$ cat config.mk
export PLATFORM = asap7
export DESIGN_NAME = dpmu_multicore
export DESIGN_NICKNAME = d
export VERILOG_FILES = /design/src/rtl/dpmu_multicore.sv
export SDC_FILE = /design/constraint.sdc
export NUM_CORES = 1
export LEC_CHECK = 0
export BUFFER_PORTS_ARGS = -buffer_cell BUFx2_ASAP7_75t_R
export CAP_MARGIN = 10
export CORE_MARGIN = 2
export CORE_UTILIZATION = 30
export CORNER = BC
export DETAILED_ROUTE_END_ITERATION = 8
export GPL_ROUTABILITY_DRIVEN = 0
export PLACE_DENSITY = 0.48
export SYNTH_ARGS = -nofsm -noshare
export SYNTH_HDL_FRONTEND = slang
export SYNTH_SLANG_ARGS = --single-unit
$ cat constraint.sdc
# times in ps, capacitances in fF
create_clock -name clk -period 520 [get_ports clk]
set_clock_uncertainty 20 [all_clocks]
set_input_delay 52 -clock clk [delete_from_list [all_inputs] [get_ports clk]]
set_output_delay 52 -clock clk [all_outputs]
set_load 0.5 [all_outputs]
$ cat src/rtl/dpmu_multicore.sv
// Multi-core DVFS controller: filtered global mode selection plus
// per-core voltage/frequency ramping in a safe step order.
module dpmu_multicore #(
    parameter int NCORES    = 4,
    parameter int VW        = 2,
    parameter int FW        = 3,
    parameter int DWELL     = 8,
    parameter int STEP_WAIT = 4
) (
    input  logic                 clk,
    input  logic                 rst_n,
    input  logic                 perf_req,
    input  logic [1:0]           temp_sensor,
    input  logic [1:0]           battery_level,
    input  logic [NCORES-1:0]    core_busy,
    output logic [NCORES*VW-1:0] vlevel,
    output logic [NCORES*FW-1:0] flevel,
    output logic [2:0]           mode,
    output logic                 power_save,
    output logic                 busy
);

    typedef enum logic [2:0] {
        M_NORMAL  = 3'd0,
        M_PERF    = 3'd1,
        M_PSAVE   = 3'd2,
        M_THERMAL = 3'd3,
        M_BATT    = 3'd4
    } mode_e;

    localparam logic [VW-1:0] VMAX = '1;
    localparam logic [FW-1:0] FMAX = '1;
    localparam int CW = $clog2(DWELL + 1);
    localparam int TW = (STEP_WAIT > 1) ? $clog2(STEP_WAIT) : 1;
    localparam logic [CW-1:0] DW    = CW'(DWELL);
    localparam logic [TW-1:0] TLOAD = TW'(STEP_WAIT - 1);

    mode_e          mode_q, mode_d;
    mode_e          cand, cand_q;
    logic [CW-1:0]  cnt_q, cnt_d, cnt_n;
    logic           safety;
    logic [NCORES-1:0] off;

    always_comb begin
        if (battery_level <= 2'd1)
            cand = M_BATT;
        else if (temp_sensor >= 2'd2)
            cand = M_THERMAL;
        else if (perf_req)
            cand = M_PERF;
        else if (core_busy == '0)
            cand = M_PSAVE;
        else
            cand = M_NORMAL;
    end

    assign safety = (cand == M_BATT) || (cand == M_THERMAL);

    always_ff @(posedge clk or negedge rst_n) begin
        if (!rst_n) begin
            mode_q <= M_NORMAL;
            cand_q <= M_NORMAL;
            cnt_q  <= '0;
        end else begin
            mode_q <= mode_d;
            cand_q <= cand;
            cnt_q  <= cnt_d;
        end
    end

    // Safety modes bypass the dwell filter entirely.
    always_comb begin
        mode_d = mode_q;
        cnt_d  = '0;
        cnt_n  = (cand == cand_q) ? cnt_q + CW'(1) : CW'(1);
        if (cand != mode_q) begin
            if (safety)
                mode_d = cand;
            else if (cnt_n == DW)
                mode_d = cand;
            else
                cnt_d = cnt_n;
        end
    end

    always_comb begin
        mode       = mode_q;
        power_save = (mode_q == M_PSAVE) || (mode_q == M_BATT);
    end

    for (genvar i = 0; i < NCORES; i++) begin : g_core
        logic [VW-1:0] v_q, v_d, tv;
        logic [FW-1:0] f_q, f_d, tf;
        logic [TW-1:0] t_q, t_d;

        always_comb begin
            tv = '0;
            tf = '0;
            case (mode_q)
                M_PERF: begin
                    tv = VMAX;
                    tf = FMAX;
                end
                M_NORMAL: begin
                    tv = VMAX >> 1;
                    tf = core_busy[i] ? (FMAX >> 1) : '0;
                end
                M_THERMAL: begin
                    tv = VMAX >> 1;
                    tf = FMAX >> 2;
                end
                M_PSAVE: begin
                    tv = '0;
                    tf = FW'(1);
                end
                default: begin
                    tv = '0;
                    tf = '0;
                end
            endcase
        end

        assign off[i] = (v_q != tv) || (f_q != tf);

        // Frequency leaves before voltage drops; voltage arrives before
        // frequency rises.
        always_comb begin
            v_d = v_q;
            f_d = f_q;
            t_d = t_q;
            if (t_q != '0) begin
                t_d = t_q - TW'(1);
            end else if (off[i]) begin
                t_d = TLOAD;
                if (f_q > tf)
                    f_d = f_q - FW'(1);
                else if (v_q < tv)
                    v_d = v_q + VW'(1);
                else if (f_q < tf)
                    f_d = f_q + FW'(1);
                else
                    v_d = v_q - VW'(1);
            end
        end

        always_ff @(posedge clk or negedge rst_n) begin
            if (!rst_n) begin
                v_q <= '0;
                f_q <= '0;
                t_q <= '0;
            end else begin
                v_q <= v_d;
                f_q <= f_d;
                t_q <= t_d;
            end
        end

        assign vlevel[i*VW +: VW] = v_q;
        assign flevel[i*FW +: FW] = f_q;
    end

    assign busy = |off;

endmodule

==> results of run 1 <==
==> sequential cells by signal, indices dropped and copies added, names as in the netlist <==
signal,cells
cand_q,3
cnt_q,4
g_core.f_q,12
g_core.t_q,8
g_core.v_q,8
mode,3
==> final cells by class <==
cell class	instances	area [um^2]	share of cell area
Multi-Input combinational cell	217	25.0	0.513
Clock buffer	8	0.991	0.0204
Tap cell	86	2.51	0.0515
Inverter	36	1.59	0.0326
Tie cell	38	1.66	0.0341
Timing Repair Buffer	35	2.57	0.0527
Sequential cell	38	14.4	0.296
==> power groups by stage <==
stage          logic, mW  registers (mW)  clock network, mW
6_report           0.348           0.246             0.0854
5_1_grt            0.368           0.252             0.0919
4_1_cts            0.352           0.247             0.0876
3_5_place_dp       0.352           0.249                  0
3_3_place_gp       0.350           0.249                  0
2_1_floorplan      0.323           0.217                  0
==> metrics by stage <==
stage / util / setup slack, ps
after floorplan: - / 251
after global placement: 0.347 / 156
after detailed placement: 0.347 / 155
after CTS: 0.355 / 105
after global routing: 0.355 / 92.8
final: 0.355 / 108
==> cell families after synthesis <==
group                     after synthesis
other                                   1
xor gates and xnor gates               36
buffers and inverters                  52
DFF                                    38
AOI/OAI and AO/OA                      87
and+or+nand+nor                        94
==> how the worst max path moves through the flow <==
stage / endpoint / slack [ps] / cells past startpoint
after floorplan: busy / 251 / 6
after global placement: busy / 156 / 6
after detailed placement: busy / 155 / 6
after CTS: busy / 105 / 6
after global routing: busy / 93 / 6
final: busy / 108 / 6
==> Yosys cell counts, types with 3 or more instances <==
| master | number | share of area |
|---|---|---|
| NOR2x1 | 8 | 0.016 |
| OAI21x1 | 14 | 0.038 |
| XOR2x2 | 3 | 0.011 |
| OA21x2 | 18 | 0.043 |
| OA211x2 | 17 | 0.047 |
| AND2x2 | 19 | 0.039 |
| OR4x1 | 16 | 0.038 |
| AO31x2 | 3 | 0.016 |
| INVx1 | 35 | 0.036 |
| AO21x1 | 18 | 0.037 |
| BUFx2 | 11 | 0.019 |
| OR5x1 | 4 | 0.011 |
| AND4x1 | 6 | 0.014 |
| AOI21x1 | 7 | 0.019 |
| NAND2x1 | 18 | 0.037 |
| AND3x1 | 10 | 0.021 |
| DFFASRHQNx1 | 38 | 0.34 |
| OR3x1 | 9 | 0.019 |
| XNOR2x2 | 23 | 0.087 |
| AOI211x1 | 4 | 0.016 |
| XNOR2x1 | 10 | 0.041 |
==> placed cells by master, fill, tap and decap left out, types with 7 or more instances in the layout <==
| cell | instances |
|---|---|
| DFFASRHQNx1 | 38 |
| TIEHIx1 | 38 |
| INVx1 | 35 |
| BUFx2 | 35 |
| XNOR2x2 | 23 |
| AND2x2 | 19 |
| AO21x1 | 18 |
| OA21x2 | 18 |
| NAND2x1 | 18 |
| OA211x2 | 17 |
| OR4x1 | 16 |
| OAI21x1 | 14 |
| AND3x1 | 10 |
| XNOR2x1 | 10 |
| OR3x1 | 9 |
| NOR2x1 | 8 |
| AOI21x1 | 7 |
==> layer usage <==
layer	routed length (um)	vias up	track usage	share of wire
M3	412	110	0.0827	0.47
M7	0	-	0	0
M6	0	0	0	0
M2	377	1687	0.0977	0.43
M5	21	0	0.0113	0.024
M4	60	23	0.0216	0.069
M1	-	1140	-	-
==> timing repair <==
action / in CTS / in global routing
endpoints found under the hold margin: 1 / 0
gates resized for setup: 0 / 0
hold buffers: 1 / 0
setup buffers: 0 / 0
==> worst reg2reg max path, stage delays in order, from the launching register on <==
cell and delay, ps:
DFFASRHQNx1 102, NAND2x1 53, OR5x1 40, OA211x2 32
OA21x2 23, OR5x1 35, XNOR2x2 22
==> results.md, run 1 <==
- Global-route wire length before repair: approximately 1400 um
- Top cell family by delay on the critical path: simple AND/OR/NAND/NOR gates
- Ant diodes: 0
- Net Sw Power: 264 uW
- Longest Clk Path Bufs: 2
- Post-synthesis xor/xnor area fraction: 0.140
- Largest net degree at the start of global routing: 39
- Top-Level Pins: 36
- Avg Synthesized Cell Area: roughly 0.14 um^2
- Yosys warnings: 1
- Simple-Gate Fraction of Synth Area: 0.210
- Int Pwr: between 400 and 500 uW
- Period utilization: 0.791
- Hold WS: between 8 and 9 ps
- CP Data Required Time: 448 ps
- Die X: around 16 um
- Mapped Area: ~42 um^2
- Detailed-route DRC error count: 0
- Setup TNS: 0 ps
- Tightest Hold Check Type: in2async
- DIE AREA: around 250 um^2
- Post-synthesis compound-gate area fraction: 0.239
- Via/cell ratio: ~6.5
- Area growth syn-to-layout: 14.8%
- Sequential share of power: 0.362
- TritonCTS sink count: 38
- CP Launch Point: mode[2]$_DFFE_PN0P_
- Vias: between 2000 and 3000
- Logic pwr share: 0.513
- Dpl cells: approximately 450
- Max cap viols: 0
- Routed len/inst: roughly 1.9 um
- Post-DP HPWL: ~650 um
- Worst-path clk slew: approximately 18 ps
- Cells after Synth: between 300 and 400
- Post-route total power: between 600 and 700 uW
- Placement-stage cell area: ~48 um^2
- Port buffer count: 33
- Worst VDD drop: roughly 2.8 mV
- Worst R2R End: g_core[0].v_q[1]$_DFFE_PN0P_
- # setup viols final: 0
- P_leak: approximately 26 nW
- Worst Reg-to-Reg Cells: 6
- Clock share of power: 0.126
- CTS Buf Count: 5
- Layout cell share with drive strength beyond 1: 0.349
- Filler cell count: 688
- Final hold vios: 0
- Fmax achieved: approximately 2400 MHz
- Largest family of logic cells by synthesized area: compound AO/OA/AOI/OAI gates
- Vias in the first global route: around 2700
- Post-route ant nets: 0
- R2R Path Start: mode[2]$_DFFE_PN0P_
- TritonCTS clock tree: built
- Worst-path fanout max: 21
- Slowest stage delay, CP: 102 ps
- Die H: 15.9 um
- Drt pass-1 iters: 2
- Placeable Area: around 140 um^2
- RSZ-0062 raised after global routing: no
- Post-synthesis sequential area ratio: 0.340
- Final WL: between 800 and 900 um
- Grt total ovfl: 0
- Worst Setup Path Type: reg2out
- Final Max Tran Viols: 0
- R2R Setup Slk: 180 ps
- Post-route cell area: between 40 and 50 um^2
- Worst-margin pin slew: about 150 ps
- Crit. End Element: output pin
- Top_reg_cell synth: DFFASRHQNx1
- Final nets: 382
- Initial Util: 0.309
- Tmin final: 412 ps
- Post-synthesis register bit count: 38
- Root Buffer: BUFx4
- Adder-Cell Fraction of Synth Area: 0
- Crit path cell chain: NAND2x1 > OR5x1 > OA211x2 > OR3x1 > OR4x1 > BUFx2
- PwrDens: 13900 nW/um^2
- CP arrival: about 340 ps
- Synth unique cells: 34
- Row cnt: 43
- GRT Util Overall: 0.0436
- Asr flop ratio synth: 1.00
- Sw frac: 0.389
- Crit path max-delay cell type: DFFASRHQNx1
- Max transition margin: 0.545
- WP buf/inv: 1
- Startpoint Class: flop
- H-tree Lvls: 2
- Outcome: finished, final reports clean
- Layout Cells excl Fill: about 460
- Clock Latency Late Sink: 43 ps
- Initial DRC Count: 56
No activity file was read; power rests on OpenSTA's default activity.
==> run 2, diff against run 1 <==
--- a/config.mk
+++ b/config.mk
@@ -5,6 +5,7 @@
 export SDC_FILE = /design/constraint.sdc
 export NUM_CORES = 1
 export LEC_CHECK = 0
+export ABC_AREA = 1
 export BUFFER_PORTS_ARGS = -buffer_cell BUFx2_ASAP7_75t_R
 export CAP_MARGIN = 10
 export CORE_MARGIN = 2
==> constraint.sdc (replaced) <==
# times in ps, capacitances in fF
create_clock -name clk -period 380 [get_ports clk]
set_clock_uncertainty 20 [all_clocks]
set_input_delay 38 -clock clk [delete_from_list [all_inputs] [get_ports clk]]
set_output_delay 38 -clock clk [all_outputs]
set_load 0.5 [all_outputs]
==> run 2 against run 1 <==
  * Final cell count up 22%
  * Clock power up 36%
  * Die area up 14%
  * Sequential share of layout area down 4.4 points
  * Register-to-register slack worse by 88 ps
  * Sequential cell count unchanged
  * Synthesized cell count up 29%
  * Hold slack worse by 3.5 ps
  * Worst setup slack worse by 81 ps
  * Largest power group unchanged
==> results.md, run 2 <==
- Critical Path End: busy
- Startpoint Class: flop
- Int Pwr: 679 uW (+64%)
- Post-route ant nets: 0 (unchanged)
- Logic pwr share: 0.684 (+0.171)
- Ant diodes: 0 (unchanged)
- Routed len/inst: 1.66 um (-13%)
- R2R Setup Slk: 91 ps (-88 ps)
- Initial DRC Count: 37 (-34%)
- Worst-path fanout max: 13 (-38%)
- Final WL: 930 um (+6.8%)
- Hold WS: 4.67 ps (-3.51 ps)
- Top Registers: g_core.f_q x12, g_core.t_q x8, g_core.v_q x8
- Worst Reg-to-Reg Cells: 7 (+1)
- PwrDens: 23600 nW/um^2 (+69%)
- Synth unique cells: 32 (-5.9%)
- Initial Util: 0.308 (-0.00117)
- Leading area contributor after synthesis: DFFASRHQNx1
- Asr flop ratio synth: 1.00 (unchanged)
- CP arrival: 295 ps (-45 ps)
- Outcome: finished, final reports clean
- Row cnt: 47 (+9.3%)
- Final nets: 477 (+25%)
- Commonest cells in the netlist: 65 x NAND2x1, 51 x INVx1, 49 x OAI21x1
- Worst VDD drop: 4.74 mV (+68%)
- Final Max Tran Viols: 0 (unchanged)
- Longest Clk Path Bufs: 2 (unchanged)
- Post-synthesis sequential area ratio: 0.286 (-0.0538)
- Final worst setup slack: 27.4 ps (-81.1 ps)
- Via/cell ratio: 5.82 (-10%)
- Max cap viols: 0 (unchanged)
- Synth top area share: 0.286 (-0.0538)
- Setup TNS: 0 ps (unchanged)
- Worst R2R End: g_core[2].f_q[0]$_DFFE_PN0P_
- Post_cts resized: 0 (unchanged)
- Max reg flops: 12 (unchanged)
- CP Data Required Time: 322 ps (-126 ps)
- Worst slack, placed: 71.0 ps (-83.8 ps)
- Dominant cell by count in the synthesized netlist: NAND2x1
- Dpl cells: 551 (+23%)
- Port buffer count: 33 (unchanged)
- Clock share of power: 0.086 (-0.040)
- # setup viols final: 0 (unchanged)
- Mapped Area: 50.4 um^2 (+19%)
- Top cells by area, synth: DFFASRHQNx1 29%, OAI21x1 11%, NAND2x1 11%
- Area growth syn-to-layout: 13.6%
- Sequential share of power: 0.230 (-0.132)
- Post-synthesis register bit count: 38 (unchanged)
- P_leak: 30.0 nW (+17%)
- Placeable Area: 164 um^2 (+19%)
- Drt pass-1 iters: 2 (unchanged)
- Largest net degree at the start of global routing: 39 (unchanged)
- R2R Path Start: mode[0]$_DFFE_PN0P_
- Sw frac: 0.497 (+0.108)
- M3 routed WL: 433 um (+5.1%)
- Final hold vios: 0 (unchanged)
- Cells after Synth: 396 (+29%)
- Worst Setup Path Type: reg2out
- Wire length on M2: 416 um (+10%)
- Layout cell share with drive strength beyond 1: 0.255 (-0.0946)
- M4 WL: 62 um (+3.3%)
- Fmax achieved: around 2800 MHz
- Post-route cell area: 57.3 um^2 (+18%)
- Vias in the first global route: 3066 (+15%)
- Yosys warnings: 1 (unchanged)
- H-tree Lvls: 2 (unchanged)
- GRT Util Overall: 0.0414 (-0.00223)
- Layout Cells excl Fill: 561 (+22%)
- Vias: 3263 (+10%)
- Grt total ovfl: 0 (unchanged)
- CP Launch Point: mode[0]$_DFFE_PN0P_
- Global-route wire length before repair: 1520 um (+11%)
- Util after Layout: 0.350 (-0.00499)
- Filler cell count: 853 (+24%)
- Detailed-route DRC error count: 0 (unchanged)
- Worst-margin pin slew: 127 ps (-18.1 ps)
- DIE AREA: 288 um^2 (+14%)
- Avg Synthesized Cell Area: 0.127 um^2 (-7.6%)
- Worst-path clk slew: 16 ps (about the same)
- CTS Buf Count: 5 (unchanged)
- RSZ-0062 raised after global routing: no
- Most flops, register: g_core.f_q
- Clock Latency Late Sink: 43 ps (about the same)
- Placement-stage cell area: 56.1 um^2 (+18%)
- Area taken by multi-input logic gates: 31.8 um^2 (+27%)
- TritonCTS clock tree: built
- Die X: 17.0 um (+6.7%)
- Post-DP HPWL: 762 um (+17%)
- Top-Level Pins: 36 (unchanged)
- Register area: 14.4 um^2 (unchanged)
- Commonest cells after routing, fill and taps aside: 65 x NAND2x1, 51 x INVx1, 49 x OAI21x1
- Root Buffer: BUFx4
- Period utilization: 0.928
- Max transition margin: 0.602 (+0.0566)
- Leading cell type in the layout, fill and taps excluded: NAND2x1
- Net Sw Power: 671 uW (+150%)
- Tmin final: 353 ps
- Die H: 17.0 um (+6.7%)
- Top_reg_cell synth: DFFASRHQNx1
- Crit. End Element: output pin
- TritonCTS sink count: 38 (unchanged)
- Post-route total power: 1.35 mW (+99%)
- Tightest Hold Check Type: in2reg
run 2: layout make-up:
class                           instances  area share
Multi-Input combinational cell        284       0.556
Sequential cell                        38       0.252
Inverter                               62      0.0512
Tap cell                               94      0.0479
Timing Repair Buffer                   37      0.0476
Tie cell                               38      0.0290
Clock buffer                            8      0.0173
run 2: how the worst min path moves through the flow:
stage	startpoint	to	cells past startpoint
2_1_floorplan	rst_n	cand_q[0]$_DFF_PN0_	0
3_3_place_gp	g_core[0].t_q[1]$_DFFE_PN0P_	g_core[0].t_q[1]$_DFFE_PN0P_	1
3_5_place_dp	g_core[3].t_q[1]$_DFFE_PN0P_	g_core[3].t_q[1]$_DFFE_PN0P_	1
4_1_cts	temp_sensor[1]	cand_q[1]$_DFF_PN0_	3
5_1_grt	temp_sensor[1]	cand_q[1]$_DFF_PN0_	3
6_report	temp_sensor[1]	cand_q[1]$_DFF_PN0_	3
run 2: logic make-up after synthesis:
kind of cell | synth area share
AO/OA/AOI/OAI | 0.204
AND/OR/NAND/NOR | 0.338
adder cells (fa/ha/maj) | 0.00260
XOR/XNOR | 0.0865
buffers and inverters | 0.0824
other | 0.000868
flip-flops | 0.286
run 2: power by group through the flow:
stage / Clock, mW / Sequential, mW / Combinational [mW]
final: 0.116 / 0.311 / 0.923
after global routing: 0.125 / 0.317 / 0.975
after detailed placement: 0 / 0.316 / 0.934
after CTS: 0.120 / 0.312 / 0.937
after floorplan: 0 / 0.282 / 0.863
after global placement: 0 / 0.315 / 0.930
run 2: repair_timing:
item / 4_1_cts / 5_1_grt
hold endpoints to repair: 5 / 0
hold buffers: 2 / 0
setup endpoints to repair: 0 / 0
setup buffers: 0 / 0
run 2: per-layer routing:
layer,GRT usage,part of all wire
M4,0.0173,0.067
M6,0,0
M3,0.0782,0.47
M7,0,0
M2,0.0964,0.45
M5,0.0100,0.018
run 2: critical path: stages (launching register included):
cell,delay [ps]
DFFASRHQNx1,79
NOR2x2,52
NOR2x2,16
AOI21x1,11
NAND3x1,25
INVx2,8
NAND2x1,20
NOR2x1,16
NAND2x1,9
BUFx2,13
==> run 3, diff against run 2 <==
--- a/config.mk
+++ b/config.mk
@@ -8,12 +8,14 @@
 export ABC_AREA = 1
 export BUFFER_PORTS_ARGS = -buffer_cell BUFx2_ASAP7_75t_R
 export CAP_MARGIN = 10
+export CORE_ASPECT_RATIO = 1.75
 export CORE_MARGIN = 2
 export CORE_UTILIZATION = 30
 export CORNER = BC
 export DETAILED_ROUTE_END_ITERATION = 8
 export GPL_ROUTABILITY_DRIVEN = 0
 export PLACE_DENSITY = 0.48
+export RECOVER_POWER = 50
 export SYNTH_ARGS = -nofsm -noshare
 export SYNTH_HDL_FRONTEND = slang
 export SYNTH_SLANG_ARGS = --single-unit
==> run 3 against run 2 <==
  * Sequential power about the same
  * Wire length increased by 8.2%
  * Fmax decreased by 0.21%
  * Core utilization increased by 0.57 points
  * Sequential cell count unchanged
  * Worst setup slack got worse by 0.76 ps
  * Critical path type unchanged
  * Largest cell class unchanged
==> results.md, run 3 (synthesized netlist as in run 2, its figures left out) <==
- R2R Path Start: mode[0]$_DFFE_PN0P_
- Placeable Area: 163 um^2 (-0.65%)
- Final Max Tran Viols: 0 (unchanged)
- Max cap viols: 0 (unchanged)
- Row cnt: 62 (+32%)
- Detailed-route DRC error count: 0 (unchanged)
- Final hold vios: 0 (unchanged)
- Int Pwr: 658 uW (-3.0%)
- Crit. End Element: output pin
- Placement-stage cell area: 57.0 um^2 (+1.6%)
- Crit path cell chain: NOR2x2 > NOR2x2 > AOI21x1 > NAND3x1 > INVx2 > NAND2x1 > NOR2x1 > NAND2x1 > BUFx2
- Root Buffer: BUFx4
- H-tree Lvls: 2 (unchanged)
- DIE AREA: 292 um^2 (+1.4%)
- Worst-margin pin slew: 136 ps (+8.27 ps)
- WP buf/inv: 2 (unchanged)
- Final worst setup slack: 26.6 ps (-0.758 ps)
- Port buffer count: 33 (unchanged)
- Worst R2R End: g_core[2].f_q[0]$_DFFE_PN0P_
- Crit path max-delay cell type: DFFASRHQNx1
- Dpl cells: 581 (+5.4%)
- Leading cell type in the layout, fill and taps excluded: NAND2x1
- Tmin final: 353 ps (+0.758 ps)
- Most flops, register: g_core.f_q
- Layout Cells excl Fill: 589 (+5.0%)
- Logic pwr share: 0.696 (+0.012)
- Vias in the first global route: 3223 (+5.1%)
- Post_cts resized: 0 (unchanged)
- Worst slack, placed: 69.0 ps (-1.95 ps)
- Worst Setup Path Type: reg2out
- Global-route wire length before repair: 1650 um (+8.3%)
- Final WL: 1010 um (+8.2%)
- Top-Level Pins: 36 (unchanged)
- Grt total ovfl: 0 (unchanged)
- Critical Path End: busy
- Initial Util: 0.310 (+0.00201)
- Setup TNS: 0 ps (unchanged)
- Max transition margin: 0.576 (-0.0258)
- Period utilization: 0.930 (+0.00199)
- CTS Buf Count: 5 (unchanged)
- TritonCTS sink count: 38 (unchanged)
- Post-DP HPWL: 837 um (+9.9%)
- Die X: 13.8 um (-19%)
- Sw frac: 0.507 (+0.0102)
- Outcome: finished, final reports clean
- Top cell family by delay on the critical path: simple AND/OR/NAND/NOR gates
- Clock Latency Late Sink: 43 ps (about the same)
- Final nets: 477 (unchanged)
- Clock share of power: 0.071 (-0.015)
- Top Registers: g_core.f_q x12, g_core.t_q x8, g_core.v_q x8
- Longest Clk Path Bufs: 2 (unchanged)
- P_leak: 29.7 nW (-0.96%)
- Worst Reg-to-Reg Cells: 7 (unchanged)
- GRT Util Overall: 0.0434 (+0.00197)
- Slowest stage delay, CP: 79 ps (about the same)
- Ant diodes: 0 (unchanged)
- Layout cell share with drive strength beyond 1: 0.249 (-0.00536)
- Vias: 3251 (-0.37%)
- TritonCTS clock tree: built
- Die H: 21.1 um (+25%)
- Startpoint Class: flop
- Worst VDD drop: 4.06 mV (-14%)
- Largest net degree at the start of global routing: 39 (unchanged)
- R2R Setup Slk: 91 ps (about the same)
- Area growth syn-to-layout: 14.7%
- CP arrival: 295 ps (about the same)
- Commonest cells after routing, fill and taps aside: 65 x NAND2x1, 52 x INVx1, 49 x OAI21x1
- Routed len/inst: 1.71 um (+3.0%)
- Net Sw Power: 678 uW (+0.99%)
- Drt pass-1 iters: 3 (+1)
- CP Launch Point: mode[0]$_DFFE_PN0P_
- Worst path depth: 9 (unchanged)
- Tightest Hold Check Type: in2reg
- Initial DRC Count: 32 (-14%)
- Worst-path clk slew: 17 ps (about the same)
- Via/cell ratio: 5.52 (-5.1%)
- Post-route cell area: 57.8 um^2 (+0.97%)
- Fmax achieved: 2830 MHz (-0.21%)
- PwrDens: 23100 nW/um^2 (-2.0%)
- RSZ-0062 raised after global routing: no
- Worst-path fanout max: 13 (unchanged)
- Post-route ant nets: 0 (unchanged)
- Sequential share of power: 0.234 (+0.004)
- # setup viols final: 0 (unchanged)
- CP Data Required Time: 322 ps (about the same)
- Max reg flops: 12 (unchanged)
==> run 3: power by group through the flow <==
| stage | registers [mW] | clock network, mW | logic [mW] |
|---|---|---|---|
| global route | 0.319 | 0.103 | 0.980 |
| global placement | 0.317 | 0 | 0.933 |
| detailed placement | 0.318 | 0 | 0.939 |
| CTS | 0.314 | 0.0972 | 0.941 |
| finish | 0.312 | 0.0944 | 0.929 |
| floorplan | 0.282 | 0 | 0.863 |
==> run 3: area by class of cell <==
class,instances,area (um^2)
fillers,862,105
multi-input cells,284,31.8
flip-flops and latches,38,14.4
well taps,124,3.62
inverters,62,2.92
repair buffers,37,2.73
tie cells,38,1.66
clock buffers,6,0.685
==> run 3: repair_timing <==
action                    4_1_cts  5_1_grt
hold buffers                    2        0
hold endpoints to repair        2        0
setup buffers                   0        0
==> run 3: how the worst min path moves through the flow <==
stage                                    to  slack, ps  cells past startpoint                         start
2_1_floorplan           cand_q[0]$_DFF_PN0_          1                      0                         rst_n
3_3_place_gp   g_core[3].t_q[1]$_DFFE_PN0P_         18                      1  g_core[3].t_q[1]$_DFFE_PN0P_
3_5_place_dp   g_core[3].t_q[1]$_DFFE_PN0P_         18                      1  g_core[3].t_q[1]$_DFFE_PN0P_
4_1_cts                 cand_q[1]$_DFF_PN0_          3                      3                temp_sensor[1]
5_1_grt                 cand_q[1]$_DFF_PN0_          3                      3                temp_sensor[1]
6_report                cand_q[1]$_DFF_PN0_          4                      3                temp_sensor[1]
==> run 3: metal layers <==
layer / global-route usage / vias to the layer above / wire length (um)
M1: - / 1332 / -
M2: 0.0779 / 1807 / 338
M3: 0.104 / 87 / 593
M4: 0.0132 / 23 / 48
M5: 0.0113 / 2 / 25
M6: 0 / 0 / 0
M7: 0 / - / 0
==> run 3: metrics by stage <==
step	power, mW	util	hold slack [ps]
final	1.34	0.355	4.10
after floorplan	1.15	-	1.10
after detailed placement	1.26	0.350	18.2
after CTS	1.35	0.355	2.66
after global placement	1.25	0.350	17.9
after global routing	1.40	0.355	2.60
==> run 3: worst reg2reg max path, stage delays in order (launching register included) <==
cell         delay (ps)
DFFASRHQNx1          79
NOR2x2               52
XOR2x2               37
NAND2x1              10
NOR2x1               16
OAI21x1              17
NAND2x1              17
XOR2x2               27
